[config.mk]
export PLATFORM = ihp-sg13g2
export DESIGN_NAME = instruction_sequencer
export DESIGN_NICKNAME = d
export VERILOG_FILES = /design/src/rtl/processor_pkg.sv /design/src/rtl/instr_decoder.sv /design/src/rtl/instruction_sequencer.sv
export SDC_FILE = /design/constraint.sdc
export NUM_CORES = 1
export LEC_CHECK = 0
export BUFFER_PORTS_ARGS = -buffer_cell sg13g2_buf_2
export CAP_MARGIN = 20
export CELL_PAD_IN_SITES_DETAIL_PLACEMENT = 1
export CELL_PAD_IN_SITES_GLOBAL_PLACEMENT = 1
export CORE_UTILIZATION = 36
export DETAILED_ROUTE_END_ITERATION = 8
export GPL_ROUTABILITY_DRIVEN = 0
export PLACE_DENSITY_LB_ADDON = 0.1
export SKIP_CTS_REPAIR_TIMING = 1
export SLEW_MARGIN = 5
export SYNTH_ARGS = -nofsm -noshare
export SYNTH_HDL_FRONTEND = slang
export SYNTH_HIERARCHICAL = 1
export SYNTH_SLANG_ARGS = --single-unit
[constraint.sdc]
create_clock -name clk -period 1.8 [get_ports clk]
set_clock_uncertainty 0.15 [all_clocks]
set_input_delay 0.36 -clock clk [delete_from_list [all_inputs] [get_ports clk]]
set_output_delay 0.36 -clock clk [all_outputs]
set_load 0.005 [all_outputs]
[src/rtl/processor_pkg.sv]
// Shared opcode constants, instruction field positions and sequencer state encoding.
package processor_pkg;

  localparam logic [3:0] OPC_ALU_NIB = 4'b0001;
  localparam logic [7:0] OPC_WRITE   = 8'h21;
  localparam logic [7:0] OPC_READ    = 8'h22;
  localparam logic [7:0] OPC_NOP     = 8'h00;
  localparam logic [7:0] OPC_HALT    = 8'hFF;

  localparam int INSTR_W = 48;
  localparam int OP_MSB  = 47;
  localparam int OP_LSB  = 32;
  localparam int A1_MSB  = 31;
  localparam int A1_LSB  = 28;
  localparam int A2_MSB  = 27;
  localparam int A2_LSB  = 24;
  localparam int A3_MSB  = 23;
  localparam int A3_LSB  = 20;
  localparam int RSV_MSB = 19;
  localparam int RSV_LSB = 16;
  localparam int IMM_MSB = 15;
  localparam int IMM_LSB = 0;

  typedef enum logic [1:0] {
    ST_IDLE   = 2'd0,
    ST_FETCH  = 2'd1,
    ST_ISSUE  = 2'd2,
    ST_HALTED = 2'd3
  } seq_state_e;

endpackage

[src/rtl/instr_decoder.sv]
// Combinational split of a 48-bit instruction word into fields plus opcode class flags.
module instr_decoder
  import processor_pkg::*;
(
  input  logic [INSTR_W-1:0] instr_i,
  output logic [15:0]        op_word_o,
  output logic [3:0]         addr_1_o,
  output logic [3:0]         addr_2_o,
  output logic [3:0]         addr_3_o,
  output logic [15:0]        imm_o,
  output logic               is_alu_o,
  output logic               is_write_o,
  output logic               is_read_o,
  output logic               is_halt_o,
  output logic               is_illegal_o
);

  logic [7:0] opc;
  logic       is_nop;
  logic       unused_rsv;

  assign op_word_o  = instr_i[OP_MSB:OP_LSB];
  assign addr_1_o   = instr_i[A1_MSB:A1_LSB];
  assign addr_2_o   = instr_i[A2_MSB:A2_LSB];
  assign addr_3_o   = instr_i[A3_MSB:A3_LSB];
  assign imm_o      = instr_i[IMM_MSB:IMM_LSB];
  assign unused_rsv = ^instr_i[RSV_MSB:RSV_LSB];

  assign opc = op_word_o[15:8];

  assign is_alu_o     = (opc[7:4] == OPC_ALU_NIB);
  assign is_write_o   = (opc == OPC_WRITE);
  assign is_read_o    = (opc == OPC_READ);
  assign is_halt_o    = (opc == OPC_HALT);
  assign is_nop       = (opc == OPC_NOP);
  assign is_illegal_o = !(is_alu_o || is_write_o || is_read_o || is_halt_o || is_nop);

endmodule

[src/rtl/instruction_sequencer.sv]
// Fetch/issue controller: fetches, decodes and issues one instruction per ISSUE cycle until HALT.
// SEQ_SINGLE_STEP_EN adds a step input that holds ISSUE until step is high.
module instruction_sequencer
  import processor_pkg::*;
#(
  parameter int PC_WIDTH   = 8,
  parameter int DATA_WIDTH = 16
) (
  input  logic                  clk,
  input  logic                  reset_n,
  input  logic                  start,
`ifdef SEQ_SINGLE_STEP_EN
  input  logic                  step,
`endif
  output logic                  imem_req,
  output logic [PC_WIDTH-1:0]   imem_addr,
  input  logic                  imem_valid,
  input  logic [47:0]           imem_data,
  output logic [DATA_WIDTH-1:0] op,
  output logic [3:0]            addr_1,
  output logic [3:0]            addr_2,
  output logic [3:0]            addr_3,
  output logic [DATA_WIDTH-1:0] write_data,
  input  logic [DATA_WIDTH-1:0] alu_result,
  input  logic [DATA_WIDTH-1:0] read_data_reg,
  output logic [DATA_WIDTH-1:0] read_value,
  output logic                  read_valid,
  output logic                  busy,
  output logic                  halted,
  output logic                  illegal
);

  seq_state_e            state_q;
  logic [PC_WIDTH-1:0]   pc_q;
  logic [INSTR_W-1:0]    ir_q;
  logic [DATA_WIDTH-1:0] read_value_q;
  logic                  read_valid_q;
  logic                  illegal_q;

  logic [15:0] dec_op;
  logic [3:0]  dec_a1, dec_a2, dec_a3;
  logic [15:0] dec_imm;
  logic        dec_alu, dec_write, dec_read, dec_halt, dec_illegal;
  logic        issue_done_d;
  logic        in_issue;

  instr_decoder u_dec (
    .instr_i      (ir_q),
    .op_word_o    (dec_op),
    .addr_1_o     (dec_a1),
    .addr_2_o     (dec_a2),
    .addr_3_o     (dec_a3),
    .imm_o        (dec_imm),
    .is_alu_o     (dec_alu),
    .is_write_o   (dec_write),
    .is_read_o    (dec_read),
    .is_halt_o    (dec_halt),
    .is_illegal_o (dec_illegal)
  );

`ifdef SEQ_SINGLE_STEP_EN
  assign issue_done_d = step;
`else
  assign issue_done_d = 1'b1;
`endif

  always_ff @(posedge clk or negedge reset_n) begin
    if (!reset_n) begin
      state_q      <= ST_IDLE;
      pc_q         <= '0;
      ir_q         <= '0;
      read_value_q <= '0;
      read_valid_q <= 1'b0;
      illegal_q    <= 1'b0;
    end else begin
      read_valid_q <= 1'b0;
      case (state_q)
        ST_IDLE, ST_HALTED: begin
          if (start) begin
            pc_q      <= '0;
            illegal_q <= 1'b0;
            state_q   <= ST_FETCH;
          end
        end
        ST_FETCH: begin
          if (imem_valid) begin
            ir_q    <= imem_data;
            state_q <= ST_ISSUE;
          end
        end
        ST_ISSUE: begin
          if (dec_illegal) illegal_q <= 1'b1;
          if (issue_done_d) begin
            if (dec_read) begin
              read_value_q <= read_data_reg;
              read_valid_q <= 1'b1;
            end
            // HALT leaves pc pointing at the HALT instruction itself.
            if (dec_halt) begin
              state_q <= ST_HALTED;
            end else begin
              pc_q    <= pc_q + 1'b1;
              state_q <= ST_FETCH;
            end
          end
        end
        default: state_q <= ST_IDLE;
      endcase
    end
  end

  assign in_issue = (state_q == ST_ISSUE);

  // Everything the register file sees is gated by ISSUE, so reset or idle can never commit a write.
  always_comb begin
    op         = '0;
    addr_1     = '0;
    addr_2     = '0;
    addr_3     = '0;
    write_data = '0;
    if (in_issue && !dec_illegal) begin
      op     = DATA_WIDTH'(dec_op);
      addr_1 = dec_a1;
      addr_2 = dec_a2;
      addr_3 = dec_a3;
      if (dec_alu)        write_data = alu_result;
      else if (dec_write) write_data = DATA_WIDTH'(dec_imm);
    end
  end

  assign imem_req   = (state_q == ST_FETCH);
  assign imem_addr  = pc_q;
  assign busy       = (state_q == ST_FETCH) || in_issue;
  assign halted     = (state_q == ST_HALTED);
  assign illegal    = illegal_q;
  assign read_value = read_value_q;
  assign read_valid = read_valid_q;

endmodule

### Word level (Yosys, flattened, before mapping)

Cells that the tools add are included.

* register bits: 76
* input port bits: 84
* logic and storage cells: 52

* add/subtract/negate cells: 1
* equality and inequality tests: 11
* mux-type cells: 19
* reduce and logical (&&, ||, !) cells: 15

Operators with widths (number)
* two-way mux 16 bit: 4
* == test 8 x 6 -> 1 bit, second input constant: 2
* two-way mux 8 bit: 2
* case mux 8 bit (2 select lines): 1
* two-way mux 4 bit: 3
* adder 8 x 1 -> 8 bit, second input constant: 1
* == test 8 bit, second input constant: 1
* zero test 8 bit: 1
* two-way mux 2 bit: 3
* != test 2 bit, second input constant: 3
* case mux 2 bit (3 select lines): 1
* AND reduction 2 bit: 3
* AND reduction 3 bit: 2
* logical OR 1 bit: 5
* == test 2 bit, second input constant: 2
* == test 4 x 1 -> 1 bit, second input constant: 1
* two-way mux 1 bit: 4
* == test 2 x 1 -> 1 bit, second input constant: 1
* zero test 2 bit: 1
* != test 2 x 1 -> 1 bit, second input constant: 1
* case mux 1 bit (2 select lines): 1
* nonzero test 2 bit: 1
* OR reduction 2 bit: 1
* logical AND 1 bit: 1

### Longest topological paths before layout

Gate-level depths: netlist of run 1.

* depth in word-level cells: 7
* mapped depth: 7
* depth with buffers taken out: 6

### Modules after synthesis

The synthesis of run 1 kept the hierarchy.

Modules (own cells, without submodules)
* instruction_sequencer: instances 1, cells an instance 279, area an instance 6228.2 µm², sequential area each 3723.1 µm²
* instr_decoder: instances 1, cells an instance 61, area an instance 489.9 µm², sequential area each 0.0 µm²

### Least setup slack after synthesis of run 1

Ideal clock, no wire load.

* path kind: flip-flop to output port
* start: register ir_q[40]
* end: output port addr_1[0]
* arrival: 1243 ps
* required time: 1290 ps
* setup slack: 47 ps
* stages on the path, launching flop included: 7
* buffers on the path: 1
* path through: dfrbpq_1 nand4_1 nor3_1 a221oi_1 nor2_2 buf_1 and2_1

RTL lines
* start, declared: RTL line instruction_sequencer.sv:35 `logic [INSTR_W-1:0] ir_q;`
* start signal, assigned: RTL line instruction_sequencer.sv:87 `ir_q <= imem_data;`
* == test 8 bit: RTL line instr_decoder.sv:34 `assign is_halt_o = (opc == OPC_HALT);`
* via dec_halt: RTL line instruction_sequencer.sv:43 `logic dec_alu, dec_write, dec_read, dec_halt, dec_illegal;`
* logical OR 1 bit (2 in a row): RTL line instr_decoder.sv:36 `assign is_illegal_o = !(is_alu_o || is_write_o || is_read_o || is_halt_o || is_nop);`
* logical AND 1 bit: RTL line instruction_sequencer.sv:121 `if (in_issue && !dec_illegal) begin`
* two-way mux 4 bit: RTL line instruction_sequencer.sv:121
* end, declared: RTL line instruction_sequencer.sv:20 `output logic [3:0] addr_1,`

The timed path passes the listed nets, and every way through them passes these cells.

### Worst setup path in the final report of run 1

* start: register ir_q[47]
* end: output port write_data[15]

* longest elaborated chain between the ends: 7

Ends and longest elaborated chain
* == test 8 x 6 -> 1 bit *: RTL line instr_decoder.sv:32 `assign is_write_o = (opc == OPC_WRITE);`
* via dec_write: RTL line instruction_sequencer.sv:43
* logical OR 1 bit (4 in a row): RTL line instr_decoder.sv:36
* logical AND 1 bit: RTL line instruction_sequencer.sv:121
* two-way mux 16 bit *: RTL line instruction_sequencer.sv:121
* end, declared: RTL line instruction_sequencer.sv:23 `output logic [DATA_WIDTH-1:0] write_data,`

Mark *: on every way through the listed nets, which the timed path passes. The rest lies on a longest branch.

==> impl_results.md, run 1 <==
- Hold WS: 70.2 ps
- Critical path launch point: ir_q[47]$_DFFE_PN0P_
- Die height: 169 um
- Post-Place Cells: 462
- Max_cap viols: 0
- Sw power: around 1.2 mW
- Routed WL: 14.6 mm
- Cell area after synthesis: 0.00645 mm^2
- Post-DP HPWL: 11.6 mm
- CTS Buffer Depth: 2
- Relative slew margins: 90.0%
- F_max: 492 MHz
- DRC Markers: 0
- Crit-path cells: or2_1 -> or4_1 -> nor3_2 -> nor2b_2 -> buf_2 -> a22oi_1 -> nor2_1 -> buf_2
- Worst setup EP type: output port
- Startpoint Class: flip-flop
- DR vias/cell: 5.56
- Combinational share of power: 21.4%
- WL/cell: 29.0 um
- Total iterations of the first detailed-routing run: 4
- Setup violators final: 44
- Area of the core: 0.0177 mm^2
- Site Rows: 35
- Status: complete, but fails checks
- Slew @ Worst Pin: 250 ps
- Final Critical Period: between 2000 and 2500 ps
- Syn. warnings: 4
- Setup ws final: -231 ps
- Port bufs: 152
- Int Pwr: 4.41 mW
- Clk pwr share: 20.2%
- Share of cells above drive strength 1: 40.8%
- Syn_nets: 416
- Mean post-synth cell area: 19.4 um^2
- Worst-Skew Late Latency: 330 ps
- Worst Hold Class: primary input to flip-flop
- DR iter-0 viols: 100
- Reg clk slew, reported paths: 30 ps
- Global-route wire length before repair: 21.4 mm
- Fin nets: 583
- Non-filler cells, final: 505
- Reg power frac: 58.4%
- Max stage delay on crit path: 240 ps
- # Taps: 0
- Gr usage total: 6.82%
- Hold Crit Start: read_data_reg[5]
- Vias in the first global route: 3126
- CTS root buffer: buf_4
- Crit path top cell by count: buf_2
- Vias: 2807
- Cell leakage power: 594 nW
- Top delay family on crit path: simple AND/OR/NAND/NOR gates
- Antenna violations before repair: 0
- Post-Syn Instances: approximately 330
- Pins over their fanout limit: 1
- Peak supply drop: 0.00717 V
- Die Span X: 169 um
- PwrDens: between 600 and 700 mW/mm^2
- Post-DRT Antenna Nets: 0
- Initial Util: 36.5%
- IO Pins: 157
- Final-report max-slew violation count: 0
- Htree depth: 4
- Period Utilization, post-route: 113%
- Die Footprint: 0.0285 mm^2
- Failing checks: max-fanout violations, negative setup slack
- CP max FO: 4
- Buffers plus inverters on the worst setup path: 2
- CTS Buf Count: 17
- CP required: between 1000 and 1500 ps
- CTS tree: done
- Worst Path Arrival: 1520 ps
- Syn-to-layout area delta: 31.3%
- RSZ-0062 raised after global routing: yes
- ANT cells: 0
- Sw Ratio: about a fifth
- Sink Count: 72
- Pre-CTS setup slack: 63.0 ps
- Largest net degree at the start of global routing: 17
- Worst setup path category: flip-flop to output port
- Critical-path top delay cell: or4_1
- RR Startpoint: ir_q[47]$_DFFE_PN0P_
- GRT overflow: 0
- Final Hold Viols: 0
## layout make-up
| cell class | count | area, um^2 |
|---|---|---|
| clock buffer | 17 | 392 |
| clock inverter | 8 | 43.5 |
| fill | 1180 | 9190 |
| inverter | 5 | 27.2 |
| multi-input combinational | 196 | 2440 |
| sequential | 72 | 3540 |
| timing repair buffer | 207 | 2020 |
## registers in the layout, summed over array words and instances, names as in the netlist
name        count
ir_q           44
imem_addr       8
state_q         2
read_value     16
read_valid      1
illegal         1
## power by group through the flow
stage	registers, mW	logic (mW)	clock network [mW]
floorplan	3.18	0.963	0
global placement	3.27	1.08	0
detailed placement	3.27	1.11	0
CTS	3.25	1.12	1.17
global route	3.32	1.32	1.23
finish	3.25	1.20	1.13
## final timing paths
check / to / slack [ps] / depth (start not counted)
max: write_data[15] / -230 / 8
max in group asynchronous: ir_q[22]$_DFFE_PN0P_ / 860 / 4
min reg2reg: illegal$_DFFE_PN0P_ / 160 / 2
min in group asynchronous: read_value[6]$_DFFE_PN0P_ / 100 / 1
max reg2reg: read_value[13]$_DFFE_PN0P_ / 220 / 6
min: read_value[5]$_DFFE_PN0P_ / 70 / 2
## placed cells by master, fill, tap and decap left out, drive strengths merged
cell type	instances
nand3	3
a22oi	16
or4	1
xnor2	1
dfrbpq	72
nor2b	7
a21oi	2
a221oi	1
buf	224
or3	1
o21ai	7
nand2b	6
and2	34
nor4	3
mux2	62
or2	1
inv	13
nand4	4
a21o	7
nor3	7
and4	1
nor2	19
nand2	11
xor2	2
## stage by stage
step	setup TNS (ps)	area [um^2]	total power, mW	utilization [%]
global route	-13750	8470	5.87	48.0
CTS	-11340	8130	5.54	46.0
global placement	0	7680	4.35	43.5
floorplan	0	6450	4.14	-
finish	-8320	8470	5.58	48.0
detailed placement	0	7690	4.38	43.6
## worst reg2reg max path, delay by kind of cell (launching register included)
kind	cells	stage delay [ps]
multiplexers	1	150
buffers and inverters	1	210
AND/OR/NAND/NOR	4	760
flip-flops	1	200
## routing by layer
layer	vias up	part of all wire, %	track usage, %	wire [um]
Metal5	-	0	0	0
Metal4	0	0.21	0	31
Metal3	12	50	12.2	7340
Metal2	1304	50	15.3	7250
Metal1	1491	-	-	-
Note: power is estimated with default switching activity, not from simulation.
==> run 2: changes to the inputs <==
--- a/config.mk
+++ b/config.mk
@@ -9,9 +9,12 @@
 export CAP_MARGIN = 20
 export CELL_PAD_IN_SITES_DETAIL_PLACEMENT = 1
 export CELL_PAD_IN_SITES_GLOBAL_PLACEMENT = 1
-export CORE_UTILIZATION = 36
+export CORE_MARGIN = 22
+export CORE_UTILIZATION = 37
+export CTS_BUF_LIST = sg13g2_buf_8
 export DETAILED_ROUTE_END_ITERATION = 8
 export GPL_ROUTABILITY_DRIVEN = 0
+export GPL_TIMING_DRIVEN = 0
 export PLACE_DENSITY_LB_ADDON = 0.1
 export SKIP_CTS_REPAIR_TIMING = 1
 export SLEW_MARGIN = 5
==> impl_results.md, run 2 (synthesis gave the netlist of run 1 again) <==
- PwrDens: 654 mW/mm^2
- Cell leakage power: 516 nW
- Setup violators final: 44
- Status: complete, but fails checks
- Reg clk slew, reported paths: around 30 ps
- Pins over their fanout limit: 1
- Antenna violations before repair: 0
- WL/cell: 30.5 um
- CP required: roughly 1300 ps
- Fin nets: around 630
- Worst Path Arrival: 1550 ps
- Post-DRT Antenna Nets: 0
- Routed WL: 17.0 mm
- Slew @ Worst Pin: 256 ps
- Post-Place Cells: 508
- Largest reg by FF count: ir_q
- Vias: 2982
- Site Rows: 34
- Area of the core: 0.0169 mm^2
- Final Hold Viols: 0
- Die height: between 150 and 200 um
- IO Pins: between 150 and 200
- Final Critical Period: 2060 ps
- RSZ-0062 raised after global routing: yes
- Worst Hold Class: flip-flop to flip-flop
- Commonest cells after routing, fill and taps aside: 160 x buf_2, 83 x buf_1, 66 x dfrbpq_1
- DR vias/cell: 5.36
- CTS tree: done
- Port bufs: 152
- Final-report max-slew violation count: 0
- Gr usage total: 7.28%
- Sink Count: 72
- Largest net degree at the start of global routing: 17
- Worst setup path category: flip-flop to output port
- Initial Util: between 30% and 40%
- Post-DP HPWL: 13.3 mm
- DR iter-0 viols: about 90
- Share of cells above drive strength 1: 39.7%
- Peak supply drop: approximately 0.01 V
- Period Utilization, post-route: 114%
- Total power: 5.85 mW
- Setup ws final: -260 ps
- Non-filler cells, final: roughly 560
- GRT overflow: 0
- CTS root buffer: buf_8
- Largest register FFs: 44
- Die Footprint: 0.0310 mm^2
- Max_cap viols: 0
- DRC Markers: 0
- Relative slew margins: 89.8%
- Startpoint Class: flip-flop
- Most common cell after layout, fill and taps aside: buf_2
- ANT cells: 0
- CTS Buffer Depth: 2
- Total iterations of the first detailed-routing run: 4
- Die Span X: 176 um
- CP max FO: 5
- Worst-Skew Late Latency: 220 ps
- Vias in the first global route: 3355
- Hold WS: 165 ps
- CTS Buf Count: 17
- Worst setup EP type: output port
- F_max: ~490 MHz
- # Taps: 0
- Failing checks: max-fanout violations, negative setup slack
- Htree depth: 4
- Fill count: 1116
- Global-route wire length before repair: between 20 and 25 mm
- Syn-to-layout area delta: 38.7%
- Pre-CTS setup slack: -669 ps
==> run 2: cell count changes in the layout (fill, tap and decap cells not counted), sizes merged <==
cell	before	now
buf	224	275
==> run 2: metal layers <==
metal,up-vias,track usage (%),routed length (um),part of all wire (%)
Metal5,-,0,0,0
Metal4,0,0,40,0.24
Metal3,10,12.7,8240,49
Metal2,1371,16.9,8700,51
Metal1,1601,-,-,-
==> run 2: worst paths after layout <==
kind | cells after the start | endpoint | from | slack (ps)
worst max-delay path | 10 | write_data[0] | ir_q[46]$_DFFE_PN0P_ | -260
worst min-delay path | 1 | read_value[1]$_DFFE_PN0P_ | read_value[1]$_DFFE_PN0P_ | 160
worst max register to register | 9 | read_value[13]$_DFFE_PN0P_ | ir_q[46]$_DFFE_PN0P_ | 80
worst min register to register | 1 | read_value[1]$_DFFE_PN0P_ | read_value[1]$_DFFE_PN0P_ | 160
max in group asynchronous | 4 | ir_q[14]$_DFFE_PN0P_ | reset_n | 550
min in group asynchronous | 2 | ir_q[7]$_DFFE_PN0P_ | reset_n | 380
==> run 2: per-stage QoR <==
stage | area (um^2) | TNS, ps | util [%]
6_report | 8940 | -6000 | 52.9
5_1_grt | 8940 | -9860 | 52.9
4_1_cts | 8450 | -30560 | 50.0
3_5_place_dp | 8000 | -19570 | 47.3
3_3_place_gp | 7830 | -20490 | 46.3
2_1_floorplan | 6450 | 0 | -
==> run 2: where the power goes <==
group / total (mW) / internal, mW / switching [mW]
Clock: 1.15 / 0.699 / 0.451
Sequential: 3.25 / 2.99 / 0.262
Combinational: 1.44 / 0.883 / 0.561
Total: 5.85 / 4.57 / 1.27
==> run 2: final cells by class <==
| cell class | instances | area (um^2) | area share [%] |
|---|---|---|---|
| sequential | 72 | 3540 | 39.6 |
| multi-input combinational | 196 | 2480 | 27.7 |
| timing repair buffer | 200 | 1910 | 21.4 |
| buffer | 58 | 541 | 6.04 |
| clock buffer | 17 | 401 | 4.48 |
| clock inverter | 8 | 43.5 | 0.487 |
| inverter | 5 | 27.2 | 0.304 |
==> run 2: worst max-delay path, cell delays in order (launching register included) <==
cell and delay (ps):
dfrbpq_2 200, or2_1 130, or4_1 220, nor3_2 100, nor2b_2 170, buf_1 100
buf_1 90, buf_1 90, a22oi_1 80, nor2_2 60, buf_2 90
==> run 3: changes to the inputs <==
--- a/config.mk
+++ b/config.mk
@@ -17,6 +17,7 @@
 export GPL_TIMING_DRIVEN = 0
 export PLACE_DENSITY_LB_ADDON = 0.1
 export SKIP_CTS_REPAIR_TIMING = 1
+export SKIP_LAST_GASP = 1
 export SLEW_MARGIN = 5
 export SYNTH_ARGS = -nofsm -noshare
 export SYNTH_HDL_FRONTEND = slang
==> impl_results.md, run 3 (synthesis gave the netlist of run 1 again) <==
- Crit-path cells: or2_1 -> or4_1 -> nor3_2 -> nor2b_2 -> buf_1 -> buf_1 -> buf_1 -> a22oi_1 -> nor2_2 -> buf_2
- CTS tree: done
- Max_cap viols: 0
- Combinational share of power: 24.3%
- RR Startpoint: ir_q[46]$_DFFE_PN0P_
- Peak supply drop: 0.0106 V
- Relative slew margins: 90.2%
- Post-Place Cells: 508
- Reg2Reg Depth: 9
- Buffers plus inverters on the worst setup path: 4
- Share of cells above drive strength 1: 36.9%
- Flop-to-flop setup slack: 110 ps
- DR iter-0 viols: 94
- Final-report max-slew violation count: 0
- Sw Ratio: 21.6%
- Cell leakage power: 522 nW
- Gr usage total: ~7.3%
- Largest reg by FF count: ir_q
- Site Rows: 34
- Largest net degree at the start of global routing: 17
- DR vias/cell: 5.37
- Reg power frac: 55.9%
- Hold-critical path depth: 1
- ANT cells: 0
- CTS root buffer: buf_8
- Slew @ Worst Pin: between 200 and 250 ps
- Worst Hold Class: flip-flop to flip-flop
- Die height: 176 um
- Startpoint Class: flip-flop
- Reg clk slew, reported paths: about 30 ps
- Clk pwr share: 19.8%
- Setup violators final: between 40 and 50
- RR Endpoint: read_value[13]$_DFFE_PN0P_
- CP max FO: 5
- WL/cell: 30.1 um
- Worst Hold End: read_value[1]$_DFFE_PN0P_
- Worst Path Arrival: 1530 ps
- Commonest cells after routing, fill and taps aside: 159 x buf_2, 86 x buf_1, 66 x dfrbpq_1
- Global-route wire length before repair: 24.4 mm
- CTS Buf Count: 17
- Most common cell after layout, fill and taps aside: buf_2
- Sink Count: 72
- F_max: 490 MHz
- Sw power: about 1.3 mW
- Vias: slightly below 3000
- Post-DRT Antenna Nets: 0
- Largest register FFs: 44
- Antenna violations before repair: 0
- Fin nets: around 630
- Die Footprint: 0.0310 mm^2
- Status: complete, but fails checks
- Setup TNS: -5310 ps
- Crit path top cell by count: buf_1
- Syn-to-layout area delta: 36.0%
- Initial Util: 38.2%
- Pre-CTS setup slack: -669 ps
- Worst setup EP type: output port
- Int Pwr: around 4.6 mW
- Worst-Skew Late Latency: 220 ps
- Max stage delay on crit path: 200 ps
- Area of the core: around 0.017 mm^2
- Failing checks: max-fanout violations, negative setup slack
- Total iterations of the first detailed-routing run: 4
- GRT overflow: 0
- RSZ-0062 raised after global routing: yes
- Routed WL: 16.7 mm
- CP required: ~1300 ps
- Final Critical Period: 2040 ps
- Final Hold Viols: 0
- Htree depth: 4
- Setup ws final: -240 ps
- Pins over their fanout limit: 1
- CTS Buffer Depth: 2
- Critical-path top delay cell: dfrbpq_2
- Port bufs: around 150
- Worst setup path category: flip-flop to output port
- Vias in the first global route: 3355
- DRC Markers: 0
- Die Span X: 176 um
- Period Utilization, post-route: 113%
- Non-filler cells, final: 556
- IO Pins: 157
- PwrDens: 662 mW/mm^2
- Hold Crit Start: read_value[1]$_DFFE_PN0P_
- Post-DP HPWL: ~13 mm
- # Taps: 0
- Final core occ: 51.9%
- Top delay family on crit path: simple AND/OR/NAND/NOR gates
-- run 3: cell types whose count changed in the layout (fill, tap and decap cells not counted) --
cell / previous run / this run
buf_1: 83 / 86
nor2_2: 15 / 3
buf_4: 2 / 5
buf_8: 27 / 25
and2_1: 33 / 34
buf_16: 3 / 0
nor2_1: 4 / 16
and2_2: 1 / 0
buf_2: 160 / 159
-- run 3: per-stage QoR --
stage / hold slack [ps] / area, um^2 / power, mW
global placement: 145 / 7830 / 4.53
global route: 142 / 8770 / 6.11
CTS: 157 / 8450 / 5.80
detailed placement: 159 / 8000 / 4.62
finish: 165 / 8770 / 5.81
floorplan: 137 / 6450 / 4.14
-- run 3: area by class of cell --
| cell class | count | area [um^2] |
|---|---|---|
| timing repair buffer | 200 | 1830 |
| fill | 1124 | 8130 |
| clock buffer | 17 | 401 |
| multi-input combinational | 196 | 2430 |
| clock inverter | 8 | 43.5 |
| inverter | 5 | 27.2 |
| buffer | 58 | 503 |
| sequential | 72 | 3540 |
-- run 3: how the worst max path moves through the flow --
stage	endpoint	depth (start not counted)	startpoint	slack, ps
2_1_floorplan	addr_1[0]	6	ir_q[40]$_DFFE_PN0P_	50
3_3_place_gp	op[14]	7	ir_q[40]$_DFFE_PN0P_	-590
3_5_place_dp	op[10]	10	ir_q[40]$_DFFE_PN0P_	-670
4_1_cts	op[10]	10	ir_q[40]$_DFFE_PN0P_	-920
5_1_grt	write_data[0]	10	ir_q[46]$_DFFE_PN0P_	-350
6_report	write_data[0]	10	ir_q[46]$_DFFE_PN0P_	-240
-- run 3: power groups by stage --
stage          registers [mW]  logic (mW)  clock network [mW]
5_1_grt                  3.31        1.56                1.24
2_1_floorplan            3.18       0.963                   0
4_1_cts                  3.24        1.37                1.18
6_report                 3.24        1.41                1.15
3_3_place_gp             3.24        1.29                   0
3_5_place_dp             3.25        1.37                   0
-- run 3: per-layer routing --
layer	vias up	routed length [um]	GRT usage, %	share of wire (%)
Metal1	1603	-	-	-
Metal2	1365	8450	16.9	50
Metal3	16	8200	12.7	49
Metal5	-	0	0	0
Metal4	0	88	0	0.53
